`config.mk`:
```
export PLATFORM = asap7
export DESIGN_NAME = deserialize
export DESIGN_NICKNAME = d
export VERILOG_FILES = /design/src/rtl/deserialize_pkg.sv /design/src/rtl/deserialize_oreg.sv /design/src/rtl/deserialize.sv
export SDC_FILE = /design/constraint.sdc
export NUM_CORES = 1
export LEC_CHECK = 0
export ABC_CLOCK_PERIOD_IN_PS = 250
export BUFFER_PORTS_ARGS = -buffer_cell BUFx3_ASAP7_75t_R
export CORE_UTILIZATION = 51
export CORNER = TC
export CTS_CLUSTER_DIAMETER = 25
export DETAILED_ROUTE_END_ITERATION = 7
export PLACE_DENSITY = 0.8
export RECOVER_POWER = 50
export REMOVE_ABC_BUFFERS = 1
export SYNTH_ARGS = -nofsm -noshare
export SYNTH_HDL_FRONTEND = slang
export SYNTH_HIERARCHICAL = 1
export SYNTH_MINIMUM_KEEP_SIZE = 0
export SYNTH_SLANG_ARGS = --single-unit
```
`constraint.sdc`:
```
# times in ps, capacitances in fF
create_clock -name clk -period 250 [get_ports clk]
set_input_delay 12.5 -clock clk [delete_from_list [all_inputs] [get_ports clk]]
set_output_delay 12.5 -clock clk [all_outputs]
set_load 2 [all_outputs]
```
`src/rtl/deserialize_pkg.sv`:
```
// deserialize_pkg
// Shared definitions for the deserializer slice.
//   oreg_state_t      : output holding register states (COLLECT / FULL)
//   deserialize_cnt_w : width of the lane counter for a given RATIO
package deserialize_pkg;

    typedef enum logic {
        COLLECT = 1'b0,
        FULL    = 1'b1
    } oreg_state_t;

    function automatic int deserialize_cnt_w(input int ratio);
        return $clog2(ratio);
    endfunction

endpackage

```
`src/rtl/deserialize_oreg.sv`:
```
// deserialize_oreg
// Output holding register for the deserializer. It captures a completed wide word
// and presents it until the consumer takes it.
// Ports:
//   clk, rst    : clock, synchronous active-high reset
//   last        : the lane counter points at the final lane
//   din_valid   : narrow input valid
//   dout_ready  : wide output ready from the consumer
//   word        : wide word that would be completed by the current din beat
//   din_ready   : narrow input ready
//   dout_valid  : wide output valid (registered)
//   dout_data   : wide output data (registered)
module deserialize_oreg
    import deserialize_pkg::*;
#(
    parameter int WIDE_W = 32
) (
    input  logic              clk,
    input  logic              rst,
    input  logic              last,
    input  logic              din_valid,
    input  logic              dout_ready,
    input  logic [WIDE_W-1:0] word,
    output logic              din_ready,
    output logic              dout_valid,
    output logic [WIDE_W-1:0] dout_data
);

    oreg_state_t       state;
    oreg_state_t       state_next;
    logic [WIDE_W-1:0] dout_r;
    logic              complete;

    always_ff @(posedge clk) begin
        if (rst) begin
            state  <= COLLECT;
            dout_r <= '0;
        end else begin
            state <= state_next;
            if (complete) begin
                dout_r <= word;
            end
        end
    end

    // The final lane is only accepted when the holding register is free or is
    // being emptied this cycle, so a completed word never overwrites a pending one.
    always_comb begin
        state_next = state;
        dout_valid = 1'b0;
        din_ready  = 1'b1;
        complete   = 1'b0;
        case (state)
            COLLECT: begin
                complete = din_valid & last;
                if (complete) begin
                    state_next = FULL;
                end
            end
            FULL: begin
                dout_valid = 1'b1;
                din_ready  = dout_ready | ~last;
                complete   = din_valid & din_ready & last;
                if (dout_ready & ~complete) begin
                    state_next = COLLECT;
                end
            end
            default: state_next = COLLECT;
        endcase
    end

    assign dout_data = dout_r;

endmodule

```
`src/rtl/deserialize.sv`:
```
// deserialize
// Gathers RATIO narrow words from din into one wide word on dout; the first word
// received lands in the least-significant lane.
// Configuration macro: DESERIALIZE_OUT_REG_EN
//   defined   : dout is registered (1-cycle latency, no din->dout combinational path)
//   undefined : zero-latency, the final lane passes straight through to dout
// Ports:
//   clk, rst    : clock, synchronous active-high reset
//   din_valid   : narrow input valid
//   din_ready   : narrow input ready
//   din_data    : narrow input word (DIN_W bits)
//   dout_valid  : wide output valid
//   dout_ready  : wide output ready
//   dout_data   : wide output word (DIN_W*RATIO bits)
module deserialize
    import deserialize_pkg::*;
#(
    parameter int DIN_W = 8,
    parameter int RATIO = 4
) (
    input  logic                   clk,
    input  logic                   rst,
    input  logic                   din_valid,
    output logic                   din_ready,
    input  logic [DIN_W-1:0]       din_data,
    output logic                   dout_valid,
    input  logic                   dout_ready,
    output logic [DIN_W*RATIO-1:0] dout_data
);

    localparam int             CNT_W     = deserialize_cnt_w(RATIO);
    localparam logic [CNT_W-1:0] LAST_LANE = CNT_W'(RATIO - 1);

    logic [CNT_W-1:0]       count_s;
    logic [DIN_W-1:0]       lanes [RATIO-1];
    logic                   last;
    logic                   transfer;
    logic [DIN_W*RATIO-1:0] word;

    assign last     = (count_s == LAST_LANE);
    assign transfer = din_valid & din_ready;

    // Only lanes 0..RATIO-2 need storage: the final lane is always taken
    // directly from din in the cycle that completes the word.
    always_ff @(posedge clk) begin
        if (rst) begin
            count_s <= '0;
            for (int i = 0; i < RATIO - 1; i++) begin
                lanes[i] <= '0;
            end
        end else if (transfer) begin
            count_s <= last ? '0 : count_s + 1'b1;
            for (int i = 0; i < RATIO - 1; i++) begin
                if (count_s == CNT_W'(i)) begin
                    lanes[i] <= din_data;
                end
            end
        end
    end

    always_comb begin
        word = '0;
        for (int i = 0; i < RATIO - 1; i++) begin
            word[i*DIN_W +: DIN_W] = lanes[i];
        end
        word[DIN_W*RATIO-1 -: DIN_W] = din_data;
    end

`ifdef DESERIALIZE_OUT_REG_EN
    deserialize_oreg #(
        .WIDE_W(DIN_W * RATIO)
    ) u_oreg (
        .clk       (clk),
        .rst       (rst),
        .last      (last),
        .din_valid (din_valid),
        .dout_ready(dout_ready),
        .word      (word),
        .din_ready (din_ready),
        .dout_valid(dout_valid),
        .dout_data (dout_data)
    );
`else
    // The final word completes only when the consumer takes it in the same cycle.
    assign dout_valid = din_valid & last;
    assign din_ready  = dout_ready | ~last;
    assign dout_data  = word;
`endif

endmodule

```
==> impl_results.md, run 1 <==
* Overall Global Routing Usage at 6.82%
* CP Max Fanout at 11
* R2R Path End: lanes[0][22]$_DFFE_PP_
* RSZ-0062 raised after global routing: no
* Synth top area cells: DFFHQNx1 (40%), OR4x1 (8.7%), INVx1 (8.4%)
* Total Nets Final at 220
* Clock latency on the worst-skew pair at 48 ps
* FILL cells at 224
* Worst R2R Setup Slack at 23 ps
* CP Capture Type: output pin
* WHS Path Cells at 3
* GR Util M2 at 14.1%
* Post-route setup slack at 11.0 ps
* Min cycle time layout at 239 ps
* Synth area leader: DFFHQNx1
* Critical Path Max Stage Delay at 74 ps
* PortBufs at 45
* Global-route wire length before repair at 579 um
* Cell family with most CP delay: flip-flops
* Worst-Margin Slew at 96.7 ps
* Busiest grt layer: M2
* Synth Register Bits at 26
* Die Wd at 8.08 um
* Starting Density at 52.4%
* GR Util M4 at 2.39%
* Setup repair bufs after CTS at 0
* H-tree level count at 1
* Share of cells above drive strength 1 at 35.4%
* Worst EP arrival at 227 ps
* PwrDens at 9840 nW/um2
* DRT antenna net count at 0
* Post-route clock period utilization at 95.6%
* Synth async-reset ratio at 0%
* Internal power at 164 uW
* N_diodes at 0
* DIE AREA at 65.2 um2
* Final instance area at 23.3 um2
* Most used flip-flop cell after synthesis: DFFHQNx1
* R2r startpoint: count_s[0]$_SDFFE_PP0P_
* Dpl cell area at 22.8 um2
* Placed cells at 237
* Clock Pin Slew Worst Setup and Hold Paths at 39 ps
* Yosys warnings at 33
* Final Hold Violating Endpoints at 0
* Worst Path Required at 238 ps
* Hold path start: din_valid
* GRT M3 Usage at 13.4%
* Non-filler instance count after layout at 250
* DRC viols at 0
* Net Sw Frac at 28.5%
* Post-DR vias/cell at 5.73
* Crit path kind: reg2out
* Worst reg-to-reg path cell count at 3
* Root Buffer: BUFx2
* Post-Syn Area at 18.8 um2
* NetSw at 65.4 uW
* Vias in the first global route at 1358
* Syn_area_per_cell at 0.115 um2
* Power share of the clock group at 20.0%
* Maximum Capacitance Violations at 0
* Netlist cell types at 18
* Max-slew violation count at 0
* Initial DRC count at 22
* Area of the core at 35.9 um2
* Num Clock Sinks at 26
* Max Fclk at 4180 MHz
* WHS at 3.59 ps
* Final Skew at 3.45 ps
* Final-report setup violation count at 0
* DR pass1 iterations at 3
* Grt ovf at 0
* Register area at 7.58 um2
* Pin count of the biggest net entering global routing at 30
* Gate power share at 21.3%
* Hold crit path type: in2reg
* Seq/Total Area, Yosys at 40.3%
* Buf/Inv on CP at 2
* Critical path cell sequence: INVx1 -> AND3x1 -> BUFx3
* Rel. slew slack at 69.8%
* Commonest cells in the netlist: INVx1 (36), DFFHQNx1 (26), OR4x1 (16), BUFx2 (15)
* Hpwl dp at 273 um
* Synthesis-to-layout area growth at 24.0%
* Status: complete, no violations
* Hold path endpoint: count_s[1]$_SDFFE_PP0P_
* Seq pwr share at 58.7%
* CP Launch Type: flip-flop
* I/O pin cnt at 46
* Pleak at 21.4 nW
* Post-Place Worst Slack at 36.1 ps
* Area share of the leading cell type in the synthesized netlist at 40.3%
* Top-count cell post-synth: INVx1
* CTS tree: built
* Maximum vdd ir drop at 2.96 mV
* Max Buffers Root-to-Sink at 2
* Slowest cell on the critical path: DFFHQNx1
* Gate Count Post-Synth at 164
* Area occupied by multi-input gates at 8.25 um2
* Fin util at 65.0%
* Num CTS Buffers at 3
* # rows at 22
* Post-Route Setup TNS at 0 ps
* Wire per inst at 1.43 um
* Power, Total at 230 uW
* Die Y-Extent at 8.08 um
* GPL Wtd Cong at 0.509
* Vias at 1433
* Total Wirelength at 358 um
## logic make-up after synthesis
| family | share of synthesized area, % |
|---|---|
| AOI/OAI and AO/OA | 10.7 |
| and+or+nand+nor | 33.2 |
| DFF | 40.3 |
| buffers and inverters | 15.9 |
## metal layers
metal | part of all wire (%) | wire (um) | vias up
M1 | - | - | 612
M2 | 39 | 138 | 690
M3 | 47 | 168 | 103
M4 | 7.8 | 28 | 28
M5 | 6.4 | 23 | 0
M6 | 0 | 0 | 0
M7 | 0 | 0 | -
## power groups by stage
stage / Clock (mW) / Sequential [mW] / Combinational, mW
6_report: 0.0460 / 0.135 / 0.0489
5_1_grt: 0.0499 / 0.135 / 0.0513
3_3_place_gp: 0 / 0.140 / 0.0485
2_1_floorplan: 0 / 0.141 / 0.0231
4_1_cts: 0.0470 / 0.135 / 0.0517
3_5_place_dp: 0 / 0.140 / 0.0488
## final cells by class
| type | count | area share, % |
|---|---|---|
| inverter | 36 | 6.81 |
| sequential | 26 | 32.5 |
| clock buffer | 3 | 0.937 |
| timing repair buffer | 57 | 18.9 |
| multi-input combinational | 84 | 35.4 |
| tap | 44 | 5.50 |
## flip-flops by register name (all words and copies together) (netlist names)
name / cells
count_s: 2
lanes: 24
## timing repair
action / 4_1_cts / 5_1_grt
endpoints found under the setup margin: 0 / 1
hold endpoints to repair: 24 / 0
hold buffers: 10 / 0
resized for setup: 0 / 1
## worst max-delay path by stage
stage | cells after the start | from | to
after global routing | 3 | count_s[1]$_SDFFE_PP0P_ | dout_valid
after CTS | 3 | count_s[0]$_SDFFE_PP0P_ | dout_valid
after detailed placement | 3 | count_s[0]$_SDFFE_PP0P_ | lanes[0][22]$_DFFE_PP_
after floorplan | 3 | count_s[1]$_SDFFE_PP0P_ | lanes[0][10]$_DFFE_PP_
after global placement | 3 | count_s[0]$_SDFFE_PP0P_ | lanes[0][18]$_DFFE_PP_
final | 3 | count_s[1]$_SDFFE_PP0P_ | dout_valid
## worst register-to-register path, stage by stage (launching register included)
cell and delay (ps):
DFFHQNx1 79, NAND2x2 47, NOR2x1 58, OAI21x1 29
## cells in the final DEF, fill, tap and decap left out, drive strengths merged
cell    Yosys  final
BUF        18     60
DFFHQN     26     26
AND5        8      8
OR3        10     10
NOR2       10     10
OA21        2      2
AND4        1      1
OAI21       8      8
OR2         8      8
INV        36     36
NAND2      10     10
AND3        2      2
OR4        16     16
AOI211      1      1
AO21        8      8
Note: power is estimated with default switching activity, not from simulation.
==> run 2, diff against run 1 <==
--- a/constraint.sdc
+++ b/constraint.sdc
@@ -4,2 +4,2 @@
 set_output_delay 12.5 -clock clk [all_outputs]
-set_load 2 [all_outputs]
+set_load 1 [all_outputs]
==> run 2 against run 1 <==
  * Non-clock buffer count unchanged
  * Clock power is essentially flat
  * Fmax fell by 0.88%
  * Critical path type unchanged
==> impl_results.md, run 2 (synthesis results as in run 1) <==
* Buf/Inv on CP at 2 (unchanged)
* Final Hold Violating Endpoints at 0 (unchanged)
* Starting Density at 52.4% (unchanged)
* Total Nets Final at 220 (unchanged)
* Pleak at 21.4 nW (-0.14%)
* GPL Wtd Cong at 0.509 (unchanged)
* NetSw at 62.5 uW (-4.4%)
* Post-Route Setup TNS at 0 ps (unchanged)
* Clock latency on the worst-skew pair at 48 ps (about the same)
* Max-slew violation count at 0 (unchanged)
* Maximum vdd ir drop at 2.94 mV (-0.71%)
* DR WL M3 at 166 um (-1.2%)
* Power share of the clock group at 20.3% (+0.3 points)
* Share of cells above drive strength 1 at 35.0% (-0.49 points)
* Area of the core at 35.9 um2 (unchanged)
* Critical path cell sequence: INVx1 -> AND3x1 -> BUFx3
* Die Y-Extent at 8.08 um (unchanged)
* M2 Routed Length at 136 um (-1.4%)
* PwrDens at 9710 nW/um2 (-1.3%)
* N_diodes at 0 (unchanged)
* Vias at 1426 (-0.49%)
* Pin count of the biggest net entering global routing at 30 (unchanged)
* DRC viols at 0 (unchanged)
* Hpwl dp at 273 um (unchanged)
* FILL cells at 222 (-0.89%)
* CTS resizes at 0 (unchanged)
* DIE AREA at 65.2 um2 (unchanged)
* Clock Pin Slew Worst Setup and Hold Paths at 39 ps (about the same)
* Biggest register: lanes
* Final Skew at 3.56 ps (+0.106 ps)
* Slowest cell on the critical path: DFFHQNx1
* CP Max Fanout at 12 (+1)
* Hold crit path type: in2reg
* DR pass1 iterations at 3 (unchanged)
* Maximum Capacitance Violations at 0 (unchanged)
* Global-route wire length before repair at 579 um (unchanged)
* DRT antenna net count at 0 (unchanged)
* Hold path start: din_valid
* Root Buffer: BUFx2
* Crit path kind: reg2out
* Total Wirelength at 355 um (-0.84%)
* RSZ-0062 raised after global routing: no
* Min cycle time layout at 241 ps (+2.13 ps)
* Overall Global Routing Usage at 6.82% (unchanged)
* Net Sw Frac at 27.6% (-0.87 points)
* Commonest non-fill, non-tap cell in the layout: BUFx2
* Vias in the first global route at 1358 (unchanged)
* Seq pwr share at 59.4% (+0.7 points)
* Num CTS Buffers at 3 (unchanged)
* Routed wl M4 at 30 um (+7.1%)
* Post-route clock period utilization at 96.5% (+0.85 points)
* R2r startpoint: count_s[0]$_SDFFE_PP0P_
* CTS tree: built
* Worst-Margin Slew at 96.3 ps (-0.365 ps)
* Status: complete, no violations
* Power, Total at 227 uW (-1.3%)
* Max Fclk at 4150 MHz (-0.88%)
* Fin util at 64.9% (about the same)
* Max Buffers Root-to-Sink at 2 (unchanged)
* CP startpoint: count_s[0]$_SDFFE_PP0P_
* Worst EP arrival at 229 ps (+2 ps)
* Post-DR vias/cell at 5.70 (-0.49%)
* Most frequent cells in the layout: BUFx2 (42), INVx1 (36), DFFHQNx1 (26)
* Wire per inst at 1.42 um (-0.84%)
* PortBufs at 45 (unchanged)
* Initial DRC count at 19 (-14%)
* Post-route setup slack at 8.82 ps (-2.13 ps)
* H-tree level count at 1 (unchanged)
* Final-report setup violation count at 0 (unchanged)
* CP Capture Type: output pin
* Worst Path Required at 238 ps (about the same)
* Grt ovf at 0 (unchanged)
* Internal power at 164 uW (-0.12%)
* I/O pin cnt at 46 (unchanged)
* Top Registers: lanes x24, count_s x2
* Num Clock Sinks at 26 (unchanged)
* Area occupied by multi-input gates at 8.25 um2 (unchanged)
* Non-filler instance count after layout at 250 (unchanged)
* Register area at 7.58 um2 (unchanged)
* CP Launch Type: flip-flop
* CTS Hold Bufs at 10 (unchanged)
* Number of flip-flops in the largest register at 24 (unchanged)
* Post-Place Worst Slack at 36.1 ps (unchanged)
* # rows at 22 (unchanged)
* Cell family with most CP delay: flip-flops
* Gate power share at 20.2% (-1.1 points)
* Setup repair bufs after CTS at 0 (unchanged)
* Synthesis-to-layout area growth at 23.9% (about the same)
* Die Wd at 8.08 um (unchanged)
* Critical Path Max Stage Delay at 77 ps (+4 ps)
* Rel. slew slack at 69.9% (+0.11 points)
* Placed cells at 237 (unchanged)
[run 2: changes by cell type in the layout (fill, tap and decap cells not counted)]
cell,change
INVx1,+1
INVx2,-1
[run 2: cell type report]
class | count | share of cell area [%]
Inverter | 36 | 6.75
Clock buffer | 3 | 0.938
Multi-Input combinational cell | 84 | 35.4
Tap cell | 44 | 5.50
Timing Repair Buffer | 57 | 18.9
Sequential cell | 26 | 32.5
[run 2: metal layers]
metal	part of all wire, %	GRT usage (%)
M2	38	14.1
M5	6.2	3.57
M4	8.5	2.39
M6	0	0
M7	0	0
M3	47	13.4
[run 2: worst register-to-register path, delay by kind of cell (launching register included)]
kind             cells  stage delay (ps)
AND/OR/NAND/NOR      2              104
AO/OA/AOI/OAI        1               29
flip-flops           1               77
[run 2: power groups by stage]
stage | clock [mW] | sequential, mW | combinational [mW]
final | 0.0461 | 0.135 | 0.0458
after global routing | 0.0499 | 0.135 | 0.0483
after CTS | 0.0470 | 0.135 | 0.0487
after detailed placement | 0 | 0.140 | 0.0458
after global placement | 0 | 0.140 | 0.0455
after floorplan | 0 | 0.141 | 0.0209
[run 2: per-stage QoR]
step	hold WS [ps]	area (um2)
after floorplan	8.19	17.4
after global placement	47.8	22.8
after detailed placement	48.3	22.8
after CTS	2.95	23.8
after global routing	3.40	23.3
final	3.77	23.3
[run 2: path summary, 6_finish.rpt]
| path | to | slack (ps) | cells after the start |
|---|---|---|---|
| worst min-delay path | count_s[1]$_SDFFE_PP0P_ | 4 | 3 |
| worst max-delay path | dout_valid | 9 | 3 |
| worst min register to register | lanes[0][5]$_DFFE_PP_ | 63 | 2 |
| worst max register to register | lanes[0][22]$_DFFE_PP_ | 26 | 3 |
==> run 3, diff against run 2 <==
Settings changed: BUFFER_PORTS_ARGS -buffer_cell BUFx3_ASAP7_75t_R to -buffer_cell BUFx4_ASAP7_75t_R, CORE_MARGIN from default to 1, TNS_END_PERCENT from default to 50.
==> run 3 against run 2 <==
  * Combinational power grew 6.1%
  * Clock power about the same
  * Register-to-register slack got worse by 5 ps
  * Die area unchanged
  * Via count decreased by 3.6%
  * Sequential cell count unchanged
  * Count of clock-buffer cells in the layout stayed put
  * Clock skew grew 0.75 ps
  * Critical path depth did not move
  * Routed wire length down 3.9%
  * Global-route usage down 0.11 points
  * Utilization rose by 1.7 points
  * Critical endpoint is now din_ready
  * Largest cell class unchanged
==> impl_results.md, run 3 (synthesis results as in run 1) <==
* Area of the core at 35.9 um2 (unchanged)
* Hpwl dp at 269 um (-1.6%)
* Total Nets Final at 213 (-3.2%)
* Final-report setup violation count at 0 (unchanged)
* Fin util at 66.6% (+1.7 points)
* Maximum Capacitance Violations at 0 (unchanged)
* Rel. slew slack at 69.5% (-0.36 points)
* Number of flip-flops in the largest register at 24 (unchanged)
* Post-route setup slack at 9.59 ps (+0.764 ps)
* Crit path kind: reg2out
* Max-slew violation count at 0 (unchanged)
* GPL Wtd Cong at 0.503 (-1.2%)
* DRC viols at 0 (unchanged)
* Synthesis-to-layout area growth at 27.2%
* FILL cells at 212 (-4.5%)
* N_diodes at 0 (unchanged)
* Power, Total at 230 uW (+1.4%)
* Num Clock Sinks at 26 (unchanged)
* DRT antenna net count at 0 (unchanged)
* Dpl cell area at 23.4 um2 (+2.5%)
* Maximum vdd ir drop at 2.98 mV (+1.3%)
* Worst Path Required at 238 ps (about the same)
* CP Capture Type: output pin
* Total Wirelength at 341 um (-3.9%)
* Commonest non-fill, non-tap cell in the layout: BUFx4
* Top Registers: lanes x24, count_s x2
* Root Buffer: BUFx2
* Status: complete, no violations
* H-tree level count at 1 (unchanged)
* Most frequent cells in the layout: BUFx4 (45), INVx1 (34), DFFHQNx1 (26)
* Grt ovf at 0 (unchanged)
* Worst reg-to-reg path cell count at 3 (unchanged)
* Starting Density at 52.4% (unchanged)
* Clock Pin Slew Worst Setup and Hold Paths at 41 ps (about the same)
* Die Y-Extent at 8.08 um (unchanged)
* Post-Place Worst Slack at 36.6 ps (+0.544 ps)
* RSZ-0062 raised after global routing: no
* Setup repair bufs after CTS at 0 (unchanged)
* Hold crit path type: in2reg
* Max Buffers Root-to-Sink at 2 (unchanged)
* Final Hold Violating Endpoints at 0 (unchanged)
* Share of cells above drive strength 1 at 33.7% (-1.3 points)
* CTS tree: built
* Clock latency on the worst-skew pair at 49 ps (about the same)
* Post-DR vias/cell at 5.65 (-0.87%)
* Min cycle time layout at 240 ps (-0.764 ps)
* Biggest register: lanes
* R2R Path End: lanes[0][18]$_DFFE_PP_
* Global-route wire length before repair at 577 um (-0.35%)
* Final instance area at 23.9 um2 (+2.6%)
* R2r startpoint: count_s[0]$_SDFFE_PP0P_
* PwrDens at 9600 nW/um2 (-1.2%)
* Non-filler instance count after layout at 243 (-2.8%)
* Pin count of the biggest net entering global routing at 43 (+43%)
* DIE AREA at 65.2 um2 (unchanged)
* Initial DRC count at 22 (+3)
* Post-route clock period utilization at 96.2% (-0.31 points)
* Wire per inst at 1.40 um (-1.2%)
* Vias in the first global route at 1329 (-2.1%)
* CP Launch Type: flip-flop
* I/O pin cnt at 46 (unchanged)
* Vias at 1374 (-3.6%)
* Die Wd at 8.08 um (unchanged)
* Placed cells at 236 (-0.42%)
* Critical path endpoint: din_ready
* Worst EP arrival at 228 ps (about the same)
* Worst-Margin Slew at 97.4 ps (+1.14 ps)
* Overall Global Routing Usage at 6.71% (-0.11 points)
* # rows at 22 (unchanged)
* Worst R2R Setup Slack at 22 ps (-5 ps)
* DR pass1 iterations at 2 (-1)
* CP startpoint: count_s[1]$_SDFFE_PP0P_
* Pleak at 23.6 nW (+10%)
* CP Max Fanout at 18 (+6)
* Num CTS Buffers at 3 (unchanged)
* Final Skew at 4.31 ps (+0.746 ps)
* PortBufs at 45 (unchanged)
* Max Fclk at 4160 MHz (+0.32%)
[run 3: changes by cell type in the layout (fill, tap and decap cells not counted), sizes merged]
cell and delta:
BUF -7
[run 3: area by class of cell]
| class | instances | area (um2) | area share [%] |
|---|---|---|---|
| multi-input cells | 84 | 8.25 | 34.5 |
| clock buffers | 3 | 0.219 | 0.914 |
| flip-flops and latches | 26 | 7.58 | 31.7 |
| well taps | 44 | 1.28 | 5.36 |
| inverters | 36 | 1.60 | 6.70 |
| repair buffers | 50 | 5.00 | 20.9 |
[run 3: worst max-delay path, stage by stage, from the launching register on]
cell and delay, ps:
DFFHQNx1 79, BUFx4f 40, OR3x1 31, BUFx4 26
[run 3: worst min-delay path by stage]
stage,start,endpoint,depth (start not counted)
detailed placement,dout_ready,count_s[0]$_SDFFE_PP0P_,3
CTS,din_data[3],lanes[0][3]$_DFFE_PP_,4
global placement,dout_ready,count_s[0]$_SDFFE_PP0P_,3
global route,din_data[3],lanes[0][3]$_DFFE_PP_,4
floorplan,rst,count_s[1]$_SDFFE_PP0P_,1
finish,din_data[5],lanes[0][5]$_DFFE_PP_,4
[run 3: repair_timing]
item,in CTS,in global routing
hold endpoints to repair,4,0
hold buffers,4,0
resized for setup,0,3
setup endpoints to repair,0,1
[run 3: layer usage]
layer  vias to the layer above  wire, um  track usage (%)
M1                         598         -                -
M2                         676       141             14.9
M3                          72       153             12.5
M4                          28        21             2.08
M5                           0        24             3.57
M6                           0         0                0
M7                           -         0                0
[run 3: power by group]
group / switching (mW) / leakage [nW] / total [mW] / internal, mW
logic: 0.0241 / 17.6 / 0.0486 / 0.0245
registers: 0.00441 / 5.77 / 0.135 / 0.130
clock network: 0.0336 / 0.205 / 0.0463 / 0.0126
[run 3: stage by stage]
stage / TNS, ps / hold slack [ps]
2_1_floorplan: -23.5 / 8.19
3_3_place_gp: 0 / 54.9
3_5_place_dp: 0 / 54.8
4_1_cts: 0 / 0.388
5_1_grt: 0 / 1.15
6_report: 0 / 0.758
